$ cat config.mk
export PLATFORM = asap7
export DESIGN_NAME = hangman_draw_ctrl
export DESIGN_NICKNAME = d
export VERILOG_FILES = /design/src/rtl/hangman_pkg.sv /design/src/rtl/draw_raster_counter.sv /design/src/rtl/hangman_draw_ctrl.sv
export SDC_FILE = /design/constraint.sdc
export NUM_CORES = 1
export LEC_CHECK = 0
export BUFFER_PORTS_ARGS = -buffer_cell BUFx4_ASAP7_75t_R
export CAP_MARGIN = 20
export CORE_ASPECT_RATIO = 0.8
export CORE_UTILIZATION = 25
export CORNER = BC
export CTS_BUF_LIST = BUFx16f_ASAP7_75t_R
export CTS_CLUSTER_DIAMETER = 50
export CTS_CLUSTER_SIZE = 24
export DETAILED_ROUTE_END_ITERATION = 10
export PLACE_DENSITY = 0.5
export SLEW_MARGIN = 20
export SYNTH_ARGS = -nofsm -noshare
export SYNTH_HDL_FRONTEND = slang
export SYNTH_SLANG_ARGS = --single-unit
$ cat constraint.sdc
# times in ps, capacitances in fF
create_clock -name clk -period 690 [get_ports clk]
set_input_delay 69 -clock clk [delete_from_list [all_inputs] [get_ports clk]]
set_output_delay 69 -clock clk [all_outputs]
set_load 0.5 [all_outputs]
$ cat src/rtl/hangman_pkg.sv
// Shared encodings, screen geometry and colour table for the hangman draw path.
package hangman_pkg;

  localparam int unsigned SLOTS      = 6;
  localparam int unsigned CODE_W     = 5;
  localparam int unsigned WORD_W     = SLOTS * CODE_W;
  localparam int unsigned LETTERS    = 26;
  localparam int unsigned GLYPH_W    = 64;
  localparam int unsigned X_W        = 9;
  localparam int unsigned Y_W        = 8;
  localparam int unsigned COLOUR_W   = 3;

  localparam int unsigned SLOT_X0    = 16;
  localparam int unsigned SLOT_PITCH = 48;
  localparam int unsigned SLOT_Y     = 112;
  localparam int unsigned SCREEN_W   = 320;
  localparam int unsigned SCREEN_H   = 240;

  localparam logic [CODE_W-1:0]   DASH_CODE   = 5'd26;
  localparam logic [CODE_W-1:0]   CODE_UNUSED = 5'd27;
  localparam logic [COLOUR_W-1:0] FG_COLOUR   = 3'b000;

  typedef enum logic [1:0] {
    GS_START    = 2'd0,
    GS_INGAME   = 2'd1,
    GS_WINGAME  = 2'd2,
    GS_LOSTGAME = 2'd3
  } game_state_e;

  function automatic logic [COLOUR_W-1:0] bg_colour(input game_state_e gs);
    case (gs)
      GS_START:   return 3'b000;
      GS_INGAME:  return 3'b111;
      GS_WINGAME: return 3'b010;
      default:    return 3'b100;
    endcase
  endfunction

endpackage

$ cat src/rtl/draw_raster_counter.sv
// Full-screen x/y raster counter: x inner, y outer, wraps to (0,0) after the last pixel.
module draw_raster_counter
  import hangman_pkg::*;
#(
  parameter int unsigned WIDTH  = SCREEN_W,
  parameter int unsigned HEIGHT = SCREEN_H
) (
  input  logic           clk,
  input  logic           reset,
  input  logic           restart,
  input  logic           en,
  output logic [X_W-1:0] x,
  output logic [Y_W-1:0] y,
  output logic           last_c
);

  localparam logic [X_W-1:0] X_MAX = X_W'(WIDTH - 1);
  localparam logic [Y_W-1:0] Y_MAX = Y_W'(HEIGHT - 1);

  assign last_c = (x == X_MAX) && (y == Y_MAX);

  always_ff @(posedge clk) begin
    if (reset || restart) begin
      x <= '0;
      y <= '0;
    end else if (en) begin
      if (x == X_MAX) begin
        x <= '0;
        y <= (y == Y_MAX) ? '0 : y + 1'b1;
      end else begin
        x <= x + 1'b1;
      end
    end
  end

endmodule

$ cat src/rtl/hangman_draw_ctrl.sv
// Draw scheduler: clears the screen on game_state changes and redraws the six word-slot
// glyphs on mask changes, one pixel write per cycle through a single plot port.
module hangman_draw_ctrl
  import hangman_pkg::*;
#(
  parameter int unsigned DISP_W      = SCREEN_W,
  parameter int unsigned DISP_H      = SCREEN_H,
  parameter int unsigned SLOT_X_ORG  = SLOT_X0,
  parameter int unsigned SLOT_X_STEP = SLOT_PITCH,
  parameter int unsigned SLOT_Y_ORG  = SLOT_Y
) (
  input  logic                clk,
  input  logic                reset,
  input  logic [1:0]          game_state,
  input  logic [WORD_W-1:0]   word,
  input  logic [LETTERS-1:0]  mask,
  output logic [CODE_W-1:0]   rom_addr,
  input  logic [GLYPH_W-1:0]  rom_q,
  output logic [X_W-1:0]      vga_x,
  output logic [Y_W-1:0]      vga_y,
  output logic [COLOUR_W-1:0] vga_colour,
  output logic                vga_plot,
  output logic                busy
);

  typedef enum logic [2:0] {
    S_IDLE, S_CLEAR, S_SCAN, S_FETCH, S_WAIT, S_DRAW
  } state_e;

  state_e               state;
  game_state_e          cur_gs;
  logic [LETTERS-1:0]   prev_mask;
  logic                 redraw_pending;
  logic [2:0]           slot;
  logic [5:0]           pix;
  logic [GLYPH_W-1:0]   glyph;

  logic                 state_chg_c;
  logic                 mask_chg_c;
  logic [4:0]           code_lsb_c;
  logic [CODE_W-1:0]    code_c;
  logic [31:0]          mask_ext_c;
  logic                 reveal_c;
  logic [COLOUR_W-1:0]  bg_c;
  logic [X_W-1:0]       slot_x_c;
  logic                 slot_done_c;
  logic [X_W-1:0]       rx;
  logic [Y_W-1:0]       ry;
  logic                 raster_last_c;

  assign state_chg_c = (game_state_e'(game_state) != cur_gs);
  assign mask_chg_c  = (mask != prev_mask);
  assign code_lsb_c  = 5'(CODE_W * 32'(slot));
  assign code_c      = word[code_lsb_c +: CODE_W];
  assign mask_ext_c  = 32'(prev_mask);
  assign reveal_c    = mask_ext_c[code_c] || (cur_gs == GS_WINGAME) || (cur_gs == GS_LOSTGAME);
  assign bg_c        = bg_colour(cur_gs);
  assign slot_x_c    = X_W'(SLOT_X_ORG + SLOT_X_STEP * 32'(slot));
  assign slot_done_c = ((state == S_SCAN) && (code_c >= CODE_UNUSED)) ||
                       ((state == S_DRAW) && (pix == 6'd63));

  draw_raster_counter #(
    .WIDTH  (DISP_W),
    .HEIGHT (DISP_H)
  ) u_raster (
    .clk     (clk),
    .reset   (reset),
    .restart (state_chg_c),
    .en      ((state == S_CLEAR) && !state_chg_c),
    .x       (rx),
    .y       (ry),
    .last_c  (raster_last_c)
  );

  always_ff @(posedge clk) begin
    if (reset) begin
      state          <= S_CLEAR;
      cur_gs         <= game_state_e'(game_state);
      prev_mask      <= mask;
      redraw_pending <= 1'b0;
      slot           <= '0;
      pix            <= '0;
      glyph          <= '0;
      rom_addr       <= '0;
      vga_x          <= '0;
      vga_y          <= '0;
      vga_colour     <= '0;
      vga_plot       <= 1'b0;
      busy           <= 1'b1;
    end else begin
      vga_plot  <= 1'b0;
      busy      <= 1'b1;
      prev_mask <= mask;
      if (state_chg_c) begin
        // A game_state change aborts whatever is in flight and restarts the clear.
        state          <= S_CLEAR;
        cur_gs         <= game_state_e'(game_state);
        redraw_pending <= 1'b0;
      end else begin
        if (mask_chg_c && (state inside {S_SCAN, S_FETCH, S_WAIT, S_DRAW}))
          redraw_pending <= 1'b1;
        case (state)
          S_IDLE: begin
            busy <= 1'b0;
            if (mask_chg_c && (cur_gs == GS_INGAME)) begin
              state <= S_SCAN;
              slot  <= '0;
              busy  <= 1'b1;
            end
          end
          S_CLEAR: begin
            vga_x      <= rx;
            vga_y      <= ry;
            vga_colour <= bg_c;
            vga_plot   <= 1'b1;
            if (raster_last_c) begin
              slot <= '0;
              if (cur_gs == GS_START) begin
                state <= S_IDLE;
                busy  <= 1'b0;
              end else begin
                state <= S_SCAN;
              end
            end
          end
          S_SCAN: begin
            if (code_c < CODE_UNUSED) begin
              rom_addr <= reveal_c ? code_c : DASH_CODE;
              state    <= S_FETCH;
            end
          end
          S_FETCH: state <= S_WAIT;
          S_WAIT: begin
            glyph <= rom_q;
            pix   <= '0;
            state <= S_DRAW;
          end
          S_DRAW: begin
            vga_x      <= slot_x_c + X_W'(pix[2:0]);
            vga_y      <= Y_W'(SLOT_Y_ORG) + Y_W'(pix[5:3]);
            vga_colour <= glyph[pix] ? FG_COLOUR : bg_c;
            vga_plot   <= 1'b1;
            pix        <= pix + 1'b1;
          end
          default: state <= S_IDLE;
        endcase

        // Slot finished (skipped or drawn): advance, or close the pass.
        if (slot_done_c) begin
          if (slot == 3'(SLOTS - 1)) begin
            slot           <= '0;
            redraw_pending <= 1'b0;
            if (redraw_pending || mask_chg_c) begin
              state <= S_SCAN;
            end else begin
              state <= S_IDLE;
              busy  <= 1'b0;
            end
          end else begin
            slot  <= slot + 1'b1;
            state <= S_SCAN;
          end
        end
      end
    end
  end

endmodule

==> flow_summary_export.csv, run 1 <==
group,metric,value,unit
floorplanning,die_w,26.3,µm
yosys,async_flop_share,0,
detailed_routing,dr.first_iter.drc_count,176,
sta,relSlewSlack,0.289,
critical_path,r2r_slack,244,ps
critical_path,required,727,ps
sta,finalCritPeriodShare,0.647,
yosys,synth_flop_cell,"DFFHQNx1",
sta,setup_viol,0,
yosys,syn-num-nets,1047,
detailed_routing,dr.pass1.iters,3,
sta,finalCriticalPeriod,446,ps
yosys,yosys_warnings,1,
yosys,syn_avg_cell_area,0.128,µm²
global_routing,overflow,0,
critical_path,r2r.worst_path.cells,9,
placement,gp_congestion,0.536,
critical_path,crit_arrival,484,ps
sta,drv_slew,0,
pwr,combPwrFrac,0.099,
floorplanning,core-area,466,µm²
critical_path,crit_type,"reg2reg",
sta,rsz0062_at_grt,"no",
pwr,powerDensity,5950,mW/mm²
sta,worstMarginPinSlew,228,ps
pwr,p_clk_frac,0.496,
yosys,netlist_instances,923,
cts,ctsResizeCount,0,
cts,numCtsBuffers,17,
critical_path,rr_startpoint,"slot[0]",
finish,drive_above_1_share,0.420,
cts,insertion_delay,49,ps
cts,path_clk_slew,10,ps
finish,n_antenna_cell,0,
hold_path,worstHoldPathCells,1,
cts,cts_tree,"built",
detailed_routing,drc_errors,0,
floorplanning,dieArea,566,µm²
cts,cts-root-buf,"BUFx16f",
sta,timing.fmax,2240,MHz
sta,hold_viol,0,
flow_run,max_cap_violations,0,
global_routing,grt_pass1_vias,8054,
pwr,p_leak,94.0,nW
detailed_routing,wl_per_cell,2.44,µm
finish,final_core_util,0.302,
cts,cts_htree_levels,4,
finish,nNetsFinal,1152,
hold_path,hold_path_class,"in2reg",
pwr,max-vdd-ir-drop,0.00183,V
cts,cts_setup_buffers,0,
cts,hold_buffers,0,
pwr,p_int,634,µW
cts,clock_sinks,149,
hold_path,min_delay_worst_endpoint,"prev_mask[6]",
critical_path,critPathLaunchType,"flip-flop",
critical_path,cp_max_fo,29,
floorplanning,die_y,21.5,µm
floorplanning,rows,71,
detailed_routing,wl,2890,µm
yosys,ys_ff_latch,149,
critical_path,rr_endpoint,"rom_addr[1]",
pwr,p_sw_frac,0.242,
placement,place_hpwl,2090,µm
finish,syn_to_final_growth,18.6,%
detailed_routing,routed-via-count,8536,
global_routing,grt_max_degree,130,
detailed_routing,viasPerCell,7.22,
yosys,ys_types,37,
global_routing,track_usage,0.0615,
yosys,synthesis.area,119,µm²
detailed_routing,postRouteAntennaNets,0,
sta,fin_setup_tns,0,ps
global_routing,grt_pass1_wl,4370,µm
critical_path,end_kind,"flip-flop",
sta,fin_skew,5.01,ps
hold_path,min_from,"mask[6]",
floorplanning,start_util,0.255,
yosys,yosysSeqAreaShare,0.366,
pwr,power.switching,203,µW
pwr,seqPwrFrac,0.405,
pwr,p_total,837,µW
placement,io_buffers,150,
run_status,status,"finished clean",
floorplanning,io-pin-count,151,
cts,cts_buffer_depth,2,
[synth_stat cells, types with 2 or more instances]
| cell | number | area share |
|---|---|---|
| NOR2x1 | 15 | 0.011 |
| NAND3x1 | 3 | 0.0041 |
| NAND2x1 | 127 | 0.094 |
| AO31x2 | 4 | 0.0079 |
| OA21x2 | 28 | 0.024 |
| AOI211x1 | 16 | 0.024 |
| AOI22x1 | 7 | 0.0086 |
| INVx1 | 90 | 0.033 |
| AO22x1 | 4 | 0.0044 |
| XOR2x2 | 20 | 0.027 |
| AO221x1 | 3 | 0.0037 |
| XNOR2x2 | 6 | 0.0081 |
| OR3x1 | 45 | 0.033 |
| AO211x2 | 4 | 0.0079 |
| AOI221x1 | 2 | 0.0034 |
| OAI21x1 | 18 | 0.018 |
| OA22x2 | 3 | 0.0037 |
| AND2x2 | 16 | 0.012 |
| DFFHQNx1 | 149 | 0.37 |
| AND4x1 | 10 | 0.0086 |
| AND3x1 | 53 | 0.039 |
| OR2x2 | 34 | 0.025 |
| OR5x1 | 5 | 0.0049 |
| AO33x2 | 3 | 0.0037 |
| BUFx3 | 4 | 0.0030 |
| AO21x1 | 38 | 0.028 |
| AOI21x1 | 8 | 0.0079 |
| OR4x1 | 12 | 0.010 |
| OA211x2 | 125 | 0.12 |
| OA31x2 | 4 | 0.0074 |
| BUFx6f | 5 | 0.0061 |
| BUFx2 | 57 | 0.035 |
[worst max path at each step]
stage / cells past startpoint / from / slack, ps / endpoint
final: 9 / slot[0] / 244 / rom_addr[1]
after detailed placement: 9 / slot[0] / 241 / state[1]
after floorplan: 10 / word[5] / 399 / rom_addr[1]
after global placement: 9 / slot[0] / 243 / state[1]
after CTS: 9 / slot[0] / 244 / rom_addr[1]
after global routing: 9 / slot[0] / 222 / rom_addr[1]
[layout make-up]
class / instances / area [µm²]
Clock inverter: 14 / 1.43
Clock buffer: 18 / 5.77
Fill cell: 2160 / 325
Timing Repair Buffer: 153 / 16.0
Inverter: 91 / 3.99
Multi-Input combinational cell: 616 / 65.8
Tap cell: 142 / 4.14
Sequential cell: 149 / 43.5
[critical path: stages (launching register included)]
cell      delay, ps
DFFHQNx1         95
INVx1            92
OA211x2          45
OA31x2           20
AO21x1           39
NAND2x1          36
AOI211x1         26
OAI21x1          19
AND4x1           30
OA31x2           23
[placed cells by master (no fill, tap or decap), types with 28 or more instances in the layout]
master,synthesis,final
INVx1,90,90
OR3x1,45,44
OR2x2,34,34
NAND2x1,127,127
DFFHQNx1,149,148
BUFx4,0,150
OA211x2,125,125
AO21x1,38,38
AND3x1,53,53
OA21x2,28,28
[per-layer routing]
layer	wire length (µm)	global-route usage	share of wire	vias up
M1	-	-	-	3451
M2	1380	0.154	0.48	4644
M3	1250	0.109	0.43	333
M4	171	0.0242	0.059	108
M5	83	0.0140	0.029	0
M6	0	0	0	0
M7	0	0	0	-
[flip-flops by register name, summed over array words and instances (netlist names)]
register	flops
busy	1
cur_gs	2
glyph	64
pix	6
prev_mask	26
redraw_pending	1
rom_addr	5
slot	3
state	3
u_raster.x	9
u_raster.y	8
vga_colour	3
vga_plot	1
vga_x	9
vga_y	8
[power groups by stage]
stage	logic (mW)	clock network (mW)	registers, mW
CTS	0.0844	0.422	0.339
floorplan	0.0465	0	0.346
global placement	0.0844	0	0.348
detailed placement	0.0842	0	0.348
finish	0.0833	0.415	0.339
global route	0.0877	0.431	0.339
[per-stage QoR]
stage | setup WS (ps) | area (µm²) | instances | hold WS [ps]
after CTS | 244 | 140 | 1181 | 20.2
final | 244 | 141 | 1183 | 26.4
after detailed placement | 241 | 133 | 1149 | 40.6
after global routing | 222 | 141 | 1183 | 22.3
after floorplan | 399 | 119 | 923 | 39.0
after global placement | 243 | 133 | 1149 | 40.5
[logic make-up (layout without fill, tap and decap cells)]
logic type                after synthesis  after routing  share of synthesized area
xor gates and xnor gates               26             26                     0.0352
buffers and inverters                 158            276                     0.0788
AOI/OAI and AO/OA                     267            267                      0.275
DFF                                   149            149                      0.366
and+or+nand+nor                       323            323                      0.245
(Power assumes the default switching activity.)
==> run 2: changes to the inputs <==
--- a/config.mk
+++ b/config.mk
@@ -14,7 +14,7 @@
 export CTS_CLUSTER_DIAMETER = 50
 export CTS_CLUSTER_SIZE = 24
 export DETAILED_ROUTE_END_ITERATION = 10
-export PLACE_DENSITY = 0.5
+export PLACE_DENSITY = 0.51
 export SLEW_MARGIN = 20
 export SYNTH_ARGS = -nofsm -noshare
 export SYNTH_HDL_FRONTEND = slang
==> constraint.sdc (replaced) <==
# times in ps, capacitances in fF
create_clock -name clk -period 360 [get_ports clk]
set_input_delay 36 -clock clk [delete_from_list [all_inputs] [get_ports clk]]
set_output_delay 36 -clock clk [all_outputs]
set_load 0.5 [all_outputs]
==> flow_summary_export.csv, run 2 (same netlist as run 1, synthesis figures left out) <==
group,metric,value,unit
cts,cts_buffer_depth,2,
cts,clock_sinks,149,
critical_path,slowest_stage,"DFFHQNx1",
placement,place_hpwl,2170,µm
floorplanning,die_y,21.5,µm
floorplanning,io-pin-count,151,
finish,nFillCells,2125,
hold_path,hold_path_class,"in2reg",
cts,path_clk_slew,11,ps
sta,worstMarginPinSlew,195,ps
critical_path,r2r.worst_path.cells,10,
sta,relSlewSlack,0.391,
detailed_routing,dr.pass1.iters,4,
placement,dp.cells,1169,
critical_path,r2r_slack,37,ps
floorplanning,rows,71,
sta,hold_viol,0,
critical_path,crit_type,"reg2reg",
critical_path,required,398,ps
cts,numCtsBuffers,17,
finish,syn_to_final_growth,23.1,%
sta,timing.fmax,3100,MHz
detailed_routing,m4_wirelength,183,µm
global_routing,grt_max_degree,84,
hold_path,min_from,"mask[7]",
critical_path,crit_top_cell,"OA31x2",
cts,cts_htree_levels,4,
detailed_routing,dr.first_iter.drc_count,132,
detailed_routing,wl_per_cell,2.37,µm
finish,regMostFlops,"glyph",
global_routing,track_usage,0.0631,
detailed_routing,routed-via-count,9002,
flow_run,max_cap_violations,0,
detailed_routing,postRouteAntennaNets,0,
finish,nNetsFinal,1216,
detailed_routing,drc_errors,0,
global_routing,grt_pass1_vias,8514,
critical_path,end_kind,"flip-flop",
sta,fin_skew,5.19,ps
placement,io_buffers,150,
floorplanning,start_util,0.255,
sta,rsz0062_at_grt,"no",
cts,cts_setup_buffers,0,
finish,n_antenna_cell,0,
sta,drv_slew,0,
critical_path,rr_endpoint,"rom_addr[1]",
placement,gp_congestion,0.550,
floorplanning,core-area,466,µm²
sta,finalCritPeriodShare,0.897,
critical_path,crit_arrival,361,ps
hold_path,min_delay_worst_endpoint,"prev_mask[7]",
cts,insertion_delay,49,ps
global_routing,grt_pass1_wl,4490,µm
finish,largest_registers,"glyph (64), prev_mask (26)",
critical_path,critical_path.max_stage_delay,39,ps
cts,cts_tree,"built",
cts,cts-root-buf,"BUFx16f",
detailed_routing,wirelength_m2,1360,µm
finish,largest_reg_flops,64,
sta,finalCriticalPeriod,323,ps
critical_path,cp_max_fo,28,
sta,setup_viol,0,
hold_path,worstHoldPathCells,2,
critical_path,critPathLaunchType,"flip-flop",
critical_path,rr_startpoint,"slot[0]",
floorplanning,die_w,26.3,µm
critical_path,path_cells,"BUFx3 -> OR2x2 -> XNOR2x2 -> OA31x2 -> AO21x1 -> NAND2x1 -> AOI211x1 -> OAI21x1 -> AND4x1 -> OA31x2",
global_routing,overflow,0,
finish,layout_common_cells,"150 x BUFx4, 148 x DFFHQNx1, 127 x NAND2x1, 125 x OA211x2, 92 x INVx1",
detailed_routing,viasPerCell,7.22,
finish,instances_no_fill,1247,
pwr,powerDensity,11300,mW/mm²
floorplanning,dieArea,566,µm²
sta,fin_setup_tns,0,ps
detailed_routing,m3WireLength,1310,µm
finish,drive_above_1_share,0.452,
cts,ctsResizeCount,0,
detailed_routing,wl,2950,µm
pwr,max-vdd-ir-drop,0.00418,V
pwr,p_leak,98.4,nW
finish,mostFrequentLayoutCell,"BUFx4",
run_status,status,"finished clean",
-- run 2: cell count changes in the layout (fill, tap and decap cells not counted), moves of 2 or more --
cell,before,now
BUFx2,0,46
BUFx3,1,15
BUFx6f,0,6
INVx1,90,92
INVx2,7,4
INVx5,1,3
INVx6,5,3
-- run 2: area by class of cell --
class	instances	area, µm²	area share
sequential	149	43.5	0.298
clock buffer	19	6.09	0.0418
clock inverter	13	1.56	0.0107
inverter	91	3.99	0.0274
timing repair buffer	217	20.8	0.143
tap	142	4.14	0.0284
multi-input combinational	616	65.8	0.451
-- run 2: per-stage QoR --
step	hold slack (ps)	total power, mW	worst slack, ps	util	instance area [µm²]
after floorplan	26.8	0.753	69.4	-	119
after global placement	40.6	0.830	39.3	0.290	135
after detailed placement	40.7	0.829	38.3	0.290	135
after CTS	0.122	1.66	41.1	0.313	146
after global routing	1.26	1.68	26.7	0.313	146
final	4.56	1.64	37.2	0.313	146
-- run 2: worst max-delay path by stage --
stage	from	end	slack, ps
detailed placement	slot[0]	state[1]	38
CTS	slot[0]	rom_addr[1]	41
global placement	slot[0]	state[1]	39
finish	slot[0]	rom_addr[1]	37
global route	slot[0]	rom_addr[1]	27
floorplan	slot[1]	state[1]	69
-- run 2: routing by layer --
metal | track usage | part of all wire | up-vias
M1 | - | - | 3579
M2 | 0.155 | 0.46 | 4906
M3 | 0.115 | 0.45 | 400
M4 | 0.0238 | 0.062 | 117
M5 | 0.0154 | 0.032 | 0
M6 | 0 | 0 | 0
M7 | 0 | 0 | -
-- run 2: report_power, final --
part           total, mW  switching, mW  internal (mW)  leakage, nW
Sequential         0.649         0.0111          0.638         24.1
Combinational      0.172         0.0655          0.107         67.2
Clock              0.821          0.317          0.503         7.05
Total               1.64          0.394           1.25         98.4
-- run 2: repair_timing --
action,in CTS,in global routing
hold buffers,46,0
endpoints found under the setup margin,0,0
endpoints found under the hold margin,28,0
-- run 2: critical path: cells and delay by family, from the launching register on --
family	cells	cell delay, ps
DFF	1	39
AOI/OAI and AO/OA	5	119
buffers and inverters	1	32
and+or+nand+nor	3	89
xor gates and xnor gates	1	25
==> run 3: changes to the inputs <==
--- a/config.mk
+++ b/config.mk
@@ -8,13 +8,14 @@
 export BUFFER_PORTS_ARGS = -buffer_cell BUFx4_ASAP7_75t_R
 export CAP_MARGIN = 20
 export CORE_ASPECT_RATIO = 0.8
-export CORE_UTILIZATION = 25
+export CORE_MARGIN = 3
+export CORE_UTILIZATION = 52
 export CORNER = BC
 export CTS_BUF_LIST = BUFx16f_ASAP7_75t_R
 export CTS_CLUSTER_DIAMETER = 50
 export CTS_CLUSTER_SIZE = 24
 export DETAILED_ROUTE_END_ITERATION = 10
-export PLACE_DENSITY = 0.51
+export PLACE_DENSITY = 0.85
 export SLEW_MARGIN = 20
 export SYNTH_ARGS = -nofsm -noshare
 export SYNTH_HDL_FRONTEND = slang
==> flow_summary_export.csv, run 3 (same netlist as run 1, synthesis figures left out) <==
group,metric,value,unit
global_routing,grt_pass1_wl,4310,µm
finish,n_antenna_cell,0,
flow_run,max_cap_violations,0,
finish,nNetsFinal,1196,
detailed_routing,viasPerCell,7.58,
pwr,p_int,1.21,mW
detailed_routing,wl_per_cell,2.38,µm
cts,cts_tree,"built",
cts,cts-root-buf,"BUFx16f",
run_status,status,"finished clean",
global_routing,track_usage,0.0741,
global_routing,grt_max_degree,84,
sta,hold_viol,0,
sta,worstMarginPinSlew,133,ps
cts,insertion_delay,48,ps
pwr,p_sw_frac,0.254,
cts,cts_buffer_depth,2,
sta,setup_viol,0,
global_routing,overflow,0,
finish,drive_above_1_share,0.443,
pwr,power.switching,412,µW
critical_path,rr_endpoint,"state[1]",
placement,placed_cell_area,133,µm²
cts,path_clk_slew,13,ps
detailed_routing,routed-via-count,8964,
hold_path,min_from,"mask[1]",
cts,clock_sinks,149,
floorplanning,dieArea,446,µm²
placement,gp_congestion,0.557,
cts,cts_htree_levels,4,
sta,fin_skew,5.42,ps
floorplanning,die_y,19.5,µm
global_routing,grt_pass1_vias,8293,
finish,mostFrequentLayoutCell,"BUFx4",
cts,ctsResizeCount,0,
detailed_routing,drc_errors,0,
placement,io_buffers,150,
critical_path,r2r_slack,45,ps
floorplanning,start_util,0.532,
sta,drv_slew,0,
floorplanning,core-area,223,µm²
finish,largest_registers,"glyph (64), prev_mask (26)",
pwr,seqPwrFrac,0.400,
sta,finalCriticalPeriod,315,ps
critical_path,crit_arrival,359,ps
floorplanning,die_w,22.9,µm
pwr,p_leak,96.7,nW
cts,numCtsBuffers,17,
detailed_routing,postRouteAntennaNets,0,
sta,rsz0062_at_grt,"no",
critical_path,end_kind,"flip-flop",
sta,timing.fmax,3180,MHz
sta,fin_setup_tns,0,ps
pwr,p_clk_frac,0.498,
pwr,powerDensity,11300,mW/mm²
finish,layout_common_cells,"150 x BUFx4, 148 x DFFHQNx1, 127 x NAND2x1, 125 x OA211x2, 90 x INVx1",
placement,place_hpwl,2070,µm
finish,instances_no_fill,1183,
finish,final_core_util,0.644,
critical_path,required,404,ps
detailed_routing,wl,2820,µm
hold_path,min_delay_worst_endpoint,"prev_mask[1]",
sta,relSlewSlack,0.584,
critical_path,rr_startpoint,"slot[0]",
finish,largest_reg_flops,64,
floorplanning,io-pin-count,151,
critical_path,r2r.worst_path.cells,10,
hold_path,worstHoldPathCells,2,
detailed_routing,dr.pass1.iters,4,
pwr,combPwrFrac,0.102,
pwr,max-vdd-ir-drop,0.00559,V
hold_path,hold_path_class,"in2reg",
placement,dp.cells,1123,
critical_path,critPathLaunchType,"flip-flop",
pwr,p_total,1.62,mW
sta,finalCritPeriodShare,0.874,
finish,syn_to_final_growth,21.1,%
floorplanning,rows,49,
finish,regMostFlops,"glyph",
finish,stdcell_area,144,µm²
critical_path,cp_max_fo,28,
critical_path,crit_type,"reg2reg",
detailed_routing,dr.first_iter.drc_count,343,
run 3: cell count changes in the layout (fill, tap and decap cells not counted), sizes merged:
cell	previous run	this run
BUF	236	214
CKINVDC	2	5
INV	102	101
run 3: power groups by stage:
stage	registers (mW)	clock network (mW)	logic (mW)
2_1_floorplan	0.664	0	0.0891
3_3_place_gp	0.666	0	0.158
3_5_place_dp	0.666	0	0.159
5_1_grt	0.649	0.829	0.174
4_1_cts	0.649	0.811	0.167
6_report	0.648	0.807	0.166
run 3: routing by layer:
layer | GRT usage | routed length (µm)
M7 | 0 | 0
M3 | 0.130 | 1210
M5 | 0.0381 | 224
M4 | 0.0389 | 352
M2 | 0.159 | 1030
M6 | 0 | 0
run 3: stage by stage:
stage / setup slack [ps] / hold slack (ps)
2_1_floorplan: 69.4 / 26.8
3_3_place_gp: 52.9 / 40.2
3_5_place_dp: 49.2 / 40.3
4_1_cts: 51.8 / 3.00
5_1_grt: 41.2 / 3.36
6_report: 45.2 / 4.77
run 3: cell type report:
type | count | area, µm²
Timing Repair Buffer | 197 | 19.2
Sequential cell | 149 | 43.5
Fill cell | 1080 | 79.3
Inverter | 91 | 3.99
Clock buffer | 17 | 5.45
Multi-Input combinational cell | 616 | 65.8
Clock inverter | 15 | 2.77
Tap cell | 98 | 2.86
run 3: critical path, cell delays in order (launching register included):
cell and delay, ps:
DFFHQNx1 39, BUFx3 31, AND2x2 20, AO21x1 13, AOI211x1 29, AOI22x1 35, AO33x2 34, AND4x2 31
NOR2x1 11, OR5x1 36, OA211x2 27
run 3: worst max-delay path by stage:
stage | from | endpoint
after floorplan | slot[1] | state[1]
after global placement | slot[0] | state[1]
after detailed placement | slot[0] | state[1]
after CTS | slot[0] | state[1]
after global routing | slot[0] | state[1]
final | slot[0] | state[1]
run 3: timing repair:
action	in CTS	in global routing
setup buffers	0	0
hold buffers	28	0
hold endpoints to repair	28	0
